`config.mk`:
```
export PLATFORM = asap7
export DESIGN_NAME = rtc_bus_ctrl_flat
export DESIGN_NICKNAME = d
export VERILOG_FILES = /design/src/rtl/rtc_bus_ctrl_pkg.sv /design/src/rtl/rtc_bus_ctrl_if.sv /design/src/rtl/rtc_bus_ctrl.sv /design/src/flat_wrapper.sv
export SDC_FILE = /design/constraint.sdc
export NUM_CORES = 1
export LEC_CHECK = 0
export BUFFER_PORTS_ARGS = -buffer_cell BUFx4_ASAP7_75t_R
export CAP_MARGIN = 20
export CORE_MARGIN = 0.5
export CORE_UTILIZATION = 51
export CORNER = WC
export DETAILED_ROUTE_END_ITERATION = 10
export PLACE_DENSITY = 0.9
export SYNTH_ARGS = -nofsm -noshare
export SYNTH_HDL_FRONTEND = slang
export SYNTH_SLANG_ARGS = --single-unit
```
`constraint.sdc`:
```
# times in ps, capacitances in fF
create_clock -name CLK -period 420 [get_ports CLK]
set_input_delay 126 -clock CLK [delete_from_list [all_inputs] [get_ports CLK]]
set_output_delay 126 -clock CLK [all_outputs]
set_load 2 [all_outputs]
```
`src/rtl/rtc_bus_ctrl_pkg.sv`:
```
// rtc_bus_pkg: shared types and constants for the RTC multiplexed-bus engine.
package rtc_bus_pkg;

  localparam int RTC_ADDR_W = 7;
  localparam int RTC_DATA_W = 8;

  // Default bus timing, in CLK cycles (each 1..15)
  localparam int DEF_T_SETUP = 2;
  localparam int DEF_T_PULSE = 4;
  localparam int DEF_T_HOLD  = 2;
  localparam int DEF_T_GAP   = 4;

  typedef enum logic [3:0] {
    IDLE     = 4'd0,
    A_SETUP  = 4'd1,
    A_STROBE = 4'd2,
    A_HOLD   = 4'd3,
    GAP      = 4'd4,
    D_SETUP  = 4'd5,
    D_STROBE = 4'd6,
    D_HOLD   = 4'd7,
    DONE     = 4'd8
  } rtc_state_e;

  // Phase counter load value: the counter runs len-1 .. 0, so a phase lasts len cycles
  function automatic logic [3:0] phase_load(input int len);
    return 4'(len - 1);
  endfunction

endpackage

```
`src/rtl/rtc_bus_ctrl_if.sv`:
```
// rtc_bus_ctrl_if: request side (upstream FSM) and RTC AD-bus side of the engine.
interface rtc_bus_ctrl_if;
  import rtc_bus_pkg::*;

  logic                  Acceso;
  logic                  Mod;
  logic [RTC_ADDR_W-1:0] Dir;
  logic [RTC_DATA_W-1:0] Wdata;
  logic [RTC_DATA_W-1:0] ad_in;
  logic [RTC_DATA_W-1:0] ad_out;
  logic                  ad_oe;
  logic                  AD_n;
  logic                  CS_n;
  logic                  RD_n;
  logic                  WR_n;
  logic [RTC_DATA_W-1:0] Rdata;
  logic                  FRW;
  logic                  Busy;

  // Requester (sequencing FSM plus pad read-back)
  modport master (
    output Acceso, Mod, Dir, Wdata, ad_in,
    input  ad_out, ad_oe, AD_n, CS_n, RD_n, WR_n, Rdata, FRW, Busy
  );

  // Bus-cycle engine
  modport slave (
    input  Acceso, Mod, Dir, Wdata, ad_in,
    output ad_out, ad_oe, AD_n, CS_n, RD_n, WR_n, Rdata, FRW, Busy
  );

endinterface

```
`src/rtl/rtc_bus_ctrl.sv`:
```
// rtc_bus_ctrl: runs one address phase + data phase on the RTC's Intel-mode
// multiplexed AD bus per Acceso rising edge, then pulses FRW. All bus outputs
// are flops loaded on the edge that enters the state they belong to.
module rtc_bus_ctrl
  import rtc_bus_pkg::*;
#(
  parameter int T_SETUP = DEF_T_SETUP,
  parameter int T_PULSE = DEF_T_PULSE,
  parameter int T_HOLD  = DEF_T_HOLD,
  parameter int T_GAP   = DEF_T_GAP
) (
  input  logic           CLK,
  input  logic           RST,
  rtc_bus_ctrl_if.slave  bus
);

  localparam logic [3:0] LD_SETUP = phase_load(T_SETUP);
  localparam logic [3:0] LD_PULSE = phase_load(T_PULSE);
  localparam logic [3:0] LD_HOLD  = phase_load(T_HOLD);
  localparam logic [3:0] LD_GAP   = phase_load(T_GAP);

  rtc_state_e            state_r, state_nxt_s;
  logic [3:0]            cnt_r, cnt_nxt_s;
  logic                  acceso_prev_r;
  logic                  start_s;

  logic [RTC_ADDR_W-1:0] dir_r, dir_nxt_s;
  logic                  mod_r, mod_nxt_s;
  logic [RTC_DATA_W-1:0] wdata_r, wdata_nxt_s;

  logic                  cs_n_r, cs_n_nxt_s;
  logic                  rd_n_r, rd_n_nxt_s;
  logic                  wr_n_r, wr_n_nxt_s;
  logic                  ad_n_r, ad_n_nxt_s;
  logic                  ad_oe_r, ad_oe_nxt_s;
  logic [RTC_DATA_W-1:0] ad_out_r, ad_out_nxt_s;
  logic                  frw_r, frw_nxt_s;
  logic                  busy_r, busy_nxt_s;
  logic [RTC_DATA_W-1:0] rdata_r, rdata_nxt_s;

  // Only a fresh rising edge seen while idle starts a transaction
  assign start_s = (state_r == IDLE) && bus.Acceso && !acceso_prev_r;

  // Next state and phase counter: each phase lasts its length, then advances
  always_comb begin
    state_nxt_s = state_r;
    cnt_nxt_s   = cnt_r;
    case (state_r)
      IDLE: begin
        if (start_s) begin
          state_nxt_s = A_SETUP;
          cnt_nxt_s   = LD_SETUP;
        end else begin
          state_nxt_s = IDLE;
          cnt_nxt_s   = 4'd0;
        end
      end
      DONE: begin
        state_nxt_s = IDLE;
        cnt_nxt_s   = 4'd0;
      end
      default: begin
        if (cnt_r != 4'd0) begin
          cnt_nxt_s = cnt_r - 4'd1;
        end else begin
          case (state_r)
            A_SETUP:  begin state_nxt_s = A_STROBE; cnt_nxt_s = LD_PULSE; end
            A_STROBE: begin state_nxt_s = A_HOLD;   cnt_nxt_s = LD_HOLD;  end
            A_HOLD:   begin state_nxt_s = GAP;      cnt_nxt_s = LD_GAP;   end
            GAP:      begin state_nxt_s = D_SETUP;  cnt_nxt_s = LD_SETUP; end
            D_SETUP:  begin state_nxt_s = D_STROBE; cnt_nxt_s = LD_PULSE; end
            D_STROBE: begin state_nxt_s = D_HOLD;   cnt_nxt_s = LD_HOLD;  end
            D_HOLD:   begin state_nxt_s = DONE;     cnt_nxt_s = 4'd0;     end
            default:  begin state_nxt_s = IDLE;     cnt_nxt_s = 4'd0;     end
          endcase
        end
      end
    endcase
  end

  // Request capture: Dir/Mod/Wdata frozen at the start edge for the whole transaction
  always_comb begin
    if (start_s) begin
      dir_nxt_s   = bus.Dir;
      mod_nxt_s   = bus.Mod;
      wdata_nxt_s = bus.Wdata;
    end else begin
      dir_nxt_s   = dir_r;
      mod_nxt_s   = mod_r;
      wdata_nxt_s = wdata_r;
    end
  end

  // Bus outputs for the state being entered, using the captured request
  always_comb begin
    cs_n_nxt_s   = 1'b1;
    rd_n_nxt_s   = 1'b1;
    wr_n_nxt_s   = 1'b1;
    ad_n_nxt_s   = 1'b1;
    ad_oe_nxt_s  = 1'b0;
    ad_out_nxt_s = 8'h00;
    frw_nxt_s    = 1'b0;
    busy_nxt_s   = 1'b1;
    case (state_nxt_s)
      A_SETUP, A_STROBE, A_HOLD: begin
        cs_n_nxt_s   = 1'b0;
        ad_n_nxt_s   = 1'b0;
        ad_oe_nxt_s  = 1'b1;
        ad_out_nxt_s = {1'b0, dir_nxt_s};
        wr_n_nxt_s   = (state_nxt_s == A_STROBE) ? 1'b0 : 1'b1;
      end
      GAP: begin
        busy_nxt_s = 1'b1;
      end
      D_SETUP, D_STROBE, D_HOLD: begin
        cs_n_nxt_s   = 1'b0;
        ad_oe_nxt_s  = mod_nxt_s;
        ad_out_nxt_s = mod_nxt_s ? wdata_nxt_s : 8'h00;
        if (state_nxt_s == D_STROBE) begin
          wr_n_nxt_s = !mod_nxt_s;
          rd_n_nxt_s = mod_nxt_s;
        end else begin
          wr_n_nxt_s = 1'b1;
          rd_n_nxt_s = 1'b1;
        end
      end
      DONE: begin
        frw_nxt_s  = 1'b1;
        busy_nxt_s = 1'b0;
      end
      default: begin
        busy_nxt_s = 1'b0;
      end
    endcase
  end

  // Read capture on the edge that leaves D_STROBE, while RD_n is still low
  always_comb begin
    if ((state_r == D_STROBE) && (cnt_r == 4'd0) && !mod_r) begin
      rdata_nxt_s = bus.ad_in;
    end else begin
      rdata_nxt_s = rdata_r;
    end
  end

  // State, counter, captured request and output flops; reset releases the bus at once
  always_ff @(posedge CLK or posedge RST) begin
    if (RST) begin
      state_r       <= IDLE;
      cnt_r         <= 4'd0;
      acceso_prev_r <= 1'b0;
      dir_r         <= 7'h00;
      mod_r         <= 1'b0;
      wdata_r       <= 8'h00;
      cs_n_r        <= 1'b1;
      rd_n_r        <= 1'b1;
      wr_n_r        <= 1'b1;
      ad_n_r        <= 1'b1;
      ad_oe_r       <= 1'b0;
      ad_out_r      <= 8'h00;
      frw_r         <= 1'b0;
      busy_r        <= 1'b0;
      rdata_r       <= 8'h00;
    end else begin
      state_r       <= state_nxt_s;
      cnt_r         <= cnt_nxt_s;
      acceso_prev_r <= bus.Acceso;
      dir_r         <= dir_nxt_s;
      mod_r         <= mod_nxt_s;
      wdata_r       <= wdata_nxt_s;
      cs_n_r        <= cs_n_nxt_s;
      rd_n_r        <= rd_n_nxt_s;
      wr_n_r        <= wr_n_nxt_s;
      ad_n_r        <= ad_n_nxt_s;
      ad_oe_r       <= ad_oe_nxt_s;
      ad_out_r      <= ad_out_nxt_s;
      frw_r         <= frw_nxt_s;
      busy_r        <= busy_nxt_s;
      rdata_r       <= rdata_nxt_s;
    end
  end

  assign bus.CS_n   = cs_n_r;
  assign bus.RD_n   = rd_n_r;
  assign bus.WR_n   = wr_n_r;
  assign bus.AD_n   = ad_n_r;
  assign bus.ad_oe  = ad_oe_r;
  assign bus.ad_out = ad_out_r;
  assign bus.FRW    = frw_r;
  assign bus.Busy   = busy_r;
  assign bus.Rdata  = rdata_r;

endmodule

```
`src/flat_wrapper.sv`:
```
// flat-port wrapper written by rule: the top's interface ports become plain ports
module rtc_bus_ctrl_flat import rtc_bus_pkg::*;
#(
  parameter int T_SETUP = DEF_T_SETUP,
  parameter int T_PULSE = DEF_T_PULSE,
  parameter int T_HOLD  = DEF_T_HOLD,
  parameter int T_GAP   = DEF_T_GAP
)
  (CLK, RST, bus_Acceso, bus_Mod, bus_Dir, bus_Wdata, bus_ad_in, bus_ad_out, bus_ad_oe, bus_AD_n, bus_CS_n, bus_RD_n, bus_WR_n, bus_Rdata, bus_FRW, bus_Busy);
  rtc_bus_ctrl_if bus_i ();
  input  logic CLK;
  input  logic RST;
  input wire logic [$bits(bus_i.Acceso)-1:0] bus_Acceso;
  input wire logic [$bits(bus_i.Mod)-1:0] bus_Mod;
  input wire logic [$bits(bus_i.Dir)-1:0] bus_Dir;
  input wire logic [$bits(bus_i.Wdata)-1:0] bus_Wdata;
  input wire logic [$bits(bus_i.ad_in)-1:0] bus_ad_in;
  output wire logic [$bits(bus_i.ad_out)-1:0] bus_ad_out;
  output wire logic [$bits(bus_i.ad_oe)-1:0] bus_ad_oe;
  output wire logic [$bits(bus_i.AD_n)-1:0] bus_AD_n;
  output wire logic [$bits(bus_i.CS_n)-1:0] bus_CS_n;
  output wire logic [$bits(bus_i.RD_n)-1:0] bus_RD_n;
  output wire logic [$bits(bus_i.WR_n)-1:0] bus_WR_n;
  output wire logic [$bits(bus_i.Rdata)-1:0] bus_Rdata;
  output wire logic [$bits(bus_i.FRW)-1:0] bus_FRW;
  output wire logic [$bits(bus_i.Busy)-1:0] bus_Busy;
  assign bus_i.Acceso = bus_Acceso;
  assign bus_i.Mod = bus_Mod;
  assign bus_i.Dir = bus_Dir;
  assign bus_i.Wdata = bus_Wdata;
  assign bus_i.ad_in = bus_ad_in;
  assign bus_ad_out = bus_i.ad_out;
  assign bus_ad_oe = bus_i.ad_oe;
  assign bus_AD_n = bus_i.AD_n;
  assign bus_CS_n = bus_i.CS_n;
  assign bus_RD_n = bus_i.RD_n;
  assign bus_WR_n = bus_i.WR_n;
  assign bus_Rdata = bus_i.Rdata;
  assign bus_FRW = bus_i.FRW;
  assign bus_Busy = bus_i.Busy;
  rtc_bus_ctrl #(.T_SETUP(T_SETUP), .T_PULSE(T_PULSE), .T_HOLD(T_HOLD), .T_GAP(T_GAP)) u_core (.CLK(CLK), .RST(RST), .bus(bus_i));
endmodule
```
==> summary.md, run 1 <==
| Metric | Value |
|---|---|
| Status | `complete, no violations` |
| CP arrival | `477 ps` |
| Largest cells by area after synthesis | `DFFASRHQNx1 50%, BUFx6f 5.2%, OA21x2 4.5%` |
| Setup CP Type | `register to register` |
| Slew Limit Fails | `0` |
| Crit end category | `register` |
| CTS Hold Buffers Added | `0` |
| HP Class | `input pin to register` |
| Slowest CP cell | `DFFASRHQNx1` |
| Period utilization | `0.945` |
| Global-route wire length before repair | `between 900 and 1000 um` |
| Die area | `89.6 um^2` |
| CP Max Fanout | `12` |
| Sequential fraction of the synthesis area | `0.498` |
| Final Hold Slack | `about 45 ps` |
| Pleak | `422 nW` |
| Crit path cell chain | `BUFx3 -> NOR2x1 -> NAND3x1 -> AND2x4 -> INVx3 -> OA211x2` |
| Clock Path Buffers | `2` |
| Yosys cell types | `31` |
| Pin count of the biggest net entering global routing | `25` |
| # IOs | `50` |
| Sink Count | `48` |
| Drt pass-1 iters | `4` |
| Worst slack, placed | `8.27 ps` |
| Vias per cell | `slightly above 6` |
| Adder-cell share of the synthesized area | `0` |
| Setup ws final | `23.1 ps` |
| Vias in the first global route | `about 2300` |
| Die W | `around 9.5 um` |
| Total Wirelength | `~600 um` |
| Final worst path period need | `between 300 and 400 ps` |
| CP Buf/Inv Count | `2` |
| Max stage delay on crit path | `103 ps` |
| Total negative setup slack | `0 ps` |
| Routed wl M3 | `316 um` |
| Main combinational cell family by area after synthesis | `compound AO/OA/AOI/OAI gates` |
| Share of the synthesized area in the top cell type | `0.498` |
| Length of routed M4 wiring | `57 um` |
| Compound-Gate Fraction of Synth Area | `0.207` |
| Antenna Nets Post-Route | `0` |
| Seq cells post-synth | `48` |
| DR DRC count | `0` |
| Worst Skew | `9.04 ps` |
| Area grow syn2layout | `21.7%` |
| Crit-path leading delay family | `simple AND/OR/NAND/NOR gates` |
| Die height | `9.46 um` |
| Max cap viols | `0` |
| CORE AREA | `70.5 um^2` |
| CTS clock-pin slew for the worst setup and hold paths | `around 65 ps` |
| Worst Max-Slew Pin Slew | `between 150 and 200 ps` |
| Remaining global-route overflow | `0` |
| CTS-repair resized insts | `0` |
| Detailed Place HPWL | `around 470 um` |
| Gr usage total | `0.0853` |
| Pwr dens | `approximately 12000 nW/um^2` |
| Hold Vio Cnt, Final | `0` |
| CTS Root Cell | `BUFx2` |
| Routed vias | `between 2000 and 2500` |
| Mapped cell area | `approximately 37 um^2` |
| Port Buffer Count | `between 40 and 50` |
| Peak VDD IR | `3340 uV` |
| Final setup violation count | `0` |
| Worst EP required | `roughly 500 ps` |
| DR iter-0 viols | `38` |
| Synth Warn # | `1` |
| Wirelength per Cell | `~1.5 um` |
| Xor/xnor cell area share of the yosys netlist | `0` |
| Slew headroom | `0.480` |
| CTS Buf Count | `5` |
| Fraction of layout cells with a size suffix above 1 | `0.383` |
| Gp weighted congestion | `0.576` |
| Simple-Gate Fraction of Synth Area | `0.168` |
| F_max | `about 2500 MHz` |
| Worst-Skew Late Latency | `roughly 80 ps` |
| Initial core utilization | `0.518` |
| Yosys top cell by area | `DFFASRHQNx1` |
| ANT cells | `0` |
| Syn Inst Count | `236` |
| Unrepaired setup endpoints after global routing | `false` |
| Post-CTS setup buffers | `0` |
| Critical Path Source Type | `register` |
| CTS tree | `done` |
| Syn Area/Cell | `between 0.15 and 0.2 um^2` |
| Nets | `~360` |
| WL M2 | `just over 200 um` |
| H-tree depth | `2` |
| Row cnt | `31` |
[sequential cells by signal, summed over array words and instances, names as in the netlist]
signal                count
u_core.bus.AD_n           1
u_core.bus.Busy           1
u_core.bus.ad_oe          1
u_core.cnt_r              4
u_core.bus.Rdata          8
u_core.state_r            4
u_core.bus.ad_out         8
u_core.bus.RD_n           1
u_core.mod_r              1
u_core.bus.CS_n           1
u_core.wdata_r            8
u_core.acceso_prev_r      1
u_core.bus.FRW            1
u_core.bus.WR_n           1
u_core.dir_r              7
[report_power, final]
group          internal, mW  switching (mW)
sequential            0.169          0.0222
combinational         0.159           0.143
clock                0.0114          0.0324
total                 0.339           0.198
[kinds of logic (layout without fill, tap and decap cells)]
| logic type | after synthesis | in the layout |
|---|---|---|
| other cells | 1 | 48 |
| compound gates | 69 | 69 |
| buf+inv | 54 | 108 |
| simple gates | 64 | 64 |
| flops | 48 | 48 |
[per-stage QoR]
stage / instance area [um^2] / utilization / power (mW) / std cells
finish: 44.5 / 0.631 / 0.538 / 399
global route: 44.5 / 0.631 / 0.557 / 399
CTS: 44.5 / 0.631 / 0.539 / 399
detailed placement: 44.0 / 0.624 / 0.496 / 392
global placement: 44.0 / 0.624 / 0.490 / 392
floorplan: 38.6 / - / 0.480 / 283
[path summary, 6_finish.rpt]
check / from / endpoint / slack [ps] / depth (start not counted)
worst max-delay path: u_core.state_r[1] / u_core.bus.ad_out[5] / 23 / 6
worst min-delay path: bus_Acceso / u_core.acceso_prev_r / 45 / 1
worst max register to register: u_core.state_r[1] / u_core.bus.ad_out[5] / 23 / 6
worst min register to register: u_core.dir_r[3] / u_core.dir_r[3] / 102 / 2
max in group asynchronous: RST / u_core.dir_r[3] / 212 / 3
min in group asynchronous: RST / u_core.bus.ad_oe / 82 / 2
[cell type report]
class	instances	area, um^2
tie	48	2.10
inverter	32	1.44
sequential	48	18.2
fill	355	26.0
timing repair buffer	69	6.72
multi-input combinational	133	13.7
clock inverter	2	0.146
tap	62	1.81
clock buffer	5	0.365
[cell usage in the layout, fill, tap and decap left out, drive strengths merged]
cell / n
AOI21: 11
AND4: 10
NOR3: 1
AO21: 23
OR5: 1
OA21: 16
NAND3: 1
NAND2: 8
TIEHI: 48
AO221: 8
OR3: 4
DFFASRHQN: 48
OR2: 10
OAI22: 1
AND3: 6
OAI21: 3
INV: 34
AND5: 1
NOR2: 17
OA211: 7
AND2: 5
BUF: 74
[per-layer routing]
metal,share of wire,track usage
M6,0,0
M4,0.095,0.0167
M2,0.34,0.193
M5,0.035,0.0241
M7,0,0
M3,0.53,0.182
[Yosys cell counts, drive strengths merged]
cell / n
DFFASRHQN: 48
INV: 32
AO21: 23
BUF: 22
NOR2: 17
OA21: 16
AOI21: 11
AND4: 10
OR2: 10
AO221: 8
NAND2: 8
OA211: 7
AND3: 6
AND2: 5
OR3: 4
OAI21: 3
AND5: 1
NAND3: 1
NOR3: 1
OAI22: 1
OR5: 1
TIEHI: 1
[worst register-to-register path: stages (launching register included)]
cell and delay [ps]:
DFFASRHQNx1 103, BUFx3 56, NOR2x1 47, NAND3x1 61, AND2x4 52, INVx3 22
OA211x2 52
(Power assumes the default switching activity.)
==> inputs of run 2 (changes only) <==
--- a/config.mk
+++ b/config.mk
@@ -7,6 +7,7 @@
 export LEC_CHECK = 0
 export BUFFER_PORTS_ARGS = -buffer_cell BUFx4_ASAP7_75t_R
 export CAP_MARGIN = 20
+export CORE_ASPECT_RATIO = 0.8
 export CORE_MARGIN = 0.5
 export CORE_UTILIZATION = 51
 export CORNER = WC
==> summary.md, run 2 (synthesized netlist as in run 1, its figures left out) <==
| Metric | Value |
|---|---|
| CORE AREA | `around 70 um^2` |
| Hold Crit Depth | `1` |
| F_max | `between 2000 and 3000 MHz` |
| Final worst path period need | `roughly 400 ps` |
| CP Max Fanout | `9` |
| Die W | `about 10 um` |
| M3 usage | `0.168` |
| Crit end category | `register` |
| Unrepaired setup endpoints after global routing | `false` |
| Overall power | `549 uW` |
| Worst slack, placed | `9.83 ps` |
| Worst EP required | `~480 ps` |
| Global-route wire length before repair | `approximately 1100 um` |
| CTS tree | `done` |
| Initial core utilization | `0.533` |
| Setup ws final | `between 20 and 25 ps` |
| # IOs | `50` |
| Pin count of the biggest net entering global routing | `22` |
| Remaining global-route overflow | `0` |
| DR iter-0 viols | `83` |
| GR Util M4 | `0.0275` |
| Sink Count | `48` |
| DR DRC count | `0` |
| Worst reg2reg path depth | `6` |
| Gr usage total | `0.0904` |
| Critical Path Source Type | `register` |
| GRT busiest layer | `M2` |
| Vias per cell | `6.45` |
| Status | `complete, no violations` |
| Max cap viols | `0` |
| Area grow syn2layout | `21.5%` |
| Final setup violation count | `0` |
| CTS Buf Count | `5` |
| Nets | `~360` |
| CTS Hold Buffers Added | `0` |
| Pleak | `421 nW` |
| CTS clock-pin slew for the worst setup and hold paths | `a little under 70 ps` |
| Hold Vio Cnt, Final | `0` |
| Port Buffer Count | `between 40 and 50` |
| Setup CP Type | `register to register` |
| Vias in the first global route | `between 2000 and 2500` |
| CTS-repair resized insts | `0` |
| Slew Limit Fails | `0` |
| Antenna Nets Post-Route | `0` |
| Clock Path Buffers | `2` |
| Final Util | `0.648` |
| Die height | `roughly 8.6 um` |
| ANT cells | `0` |
| Die area | `around 90 um^2` |
| Total Wirelength | `approximately 630 um` |
| Gp weighted congestion | `0.577` |
| Slew headroom | `0.538` |
| CP arrival | `roughly 460 ps` |
| M2 Use GR | `0.224` |
| Row cnt | `27` |
| Worst Max-Slew Pin Slew | `roughly 150 ps` |
| Drt pass-1 iters | `3` |
| Most common cell after layout, fill and taps aside | `BUFx4` |
| Wirelength per Cell | `approximately 1.6 um` |
| HP Class | `input pin to register` |
| Pwr dens | `12400 nW/um^2` |
| Fraction of layout cells with a size suffix above 1 | `0.385` |
| Post-CTS setup buffers | `0` |
| H-tree depth | `2` |
| Worst-Skew Late Latency | `slightly below 90 ps` |
| Detailed Place HPWL | `roughly 500 um` |
| Peak VDD IR | `between 4000 and 5000 uV` |
| Routed vias | `approximately 2500` |
| Final Hold Slack | `approximately 42 ps` |
| Period utilization | `0.945` |
| Worst Skew | `~10 ps` |
| Most frequent cells in the layout | `49 x BUFx4, 48 x DFFASRHQNx1, 48 x TIEHIx1` |
| CTS Root Cell | `BUFx2` |
| Total negative setup slack | `0 ps` |
## run 2: cell types whose count changed in the layout (fill, tap and decap cells not counted), sizes merged
cell,previous run,this run
BUF,74,75
## run 2: path summary, 6_finish.rpt
path,startpoint,end,slack [ps]
max,u_core.state_r[3],u_core.bus.ad_out[7],23
min,bus_Acceso,u_core.acceso_prev_r,42
max reg2reg,u_core.state_r[3],u_core.bus.ad_out[7],23
min reg2reg,u_core.dir_r[5],u_core.dir_r[5],103
max in group asynchronous,RST,u_core.wdata_r[0],212
min in group asynchronous,RST,u_core.bus.ad_out[3],71
## run 2: cell type report
type                       instances  area (um^2)
clock inverter                     2        0.175
tie                               48         2.10
tap                               54         1.57
multi-input combinational        133         13.7
clock buffer                       6        0.539
sequential                        48         18.2
inverter                          32         1.44
fill                             352         24.1
timing repair buffer              69         6.66
## run 2: layer usage
layer / vias up / wire (um)
M3: 220 / 295
M4: 33 / 85
M2: 1340 / 227
M5: 0 / 19
M6: 0 / 0
M7: - / 0
M1: 937 / -
## run 2: worst max-delay path, stage by stage (launching register included)
cell and delay, ps:
DFFASRHQNx1 115, BUFx2 62, OAI21x1 25, AO21x2 53, AND2x4 43, INVx3 23, AND4x2 51
## run 2: metrics by stage
step | cells | cell area (um^2)
3_5_place_dp | 384 | 43.7
6_report | 392 | 44.4
5_1_grt | 392 | 44.4
2_1_floorplan | 283 | 38.6
4_1_cts | 392 | 44.4
3_3_place_gp | 384 | 43.7
## run 2: where the power goes
part / internal [mW] / switching [mW]
sequential: 0.169 / 0.0219
clock: 0.0180 / 0.0347
combinational: 0.160 / 0.146
total: 0.347 / 0.202
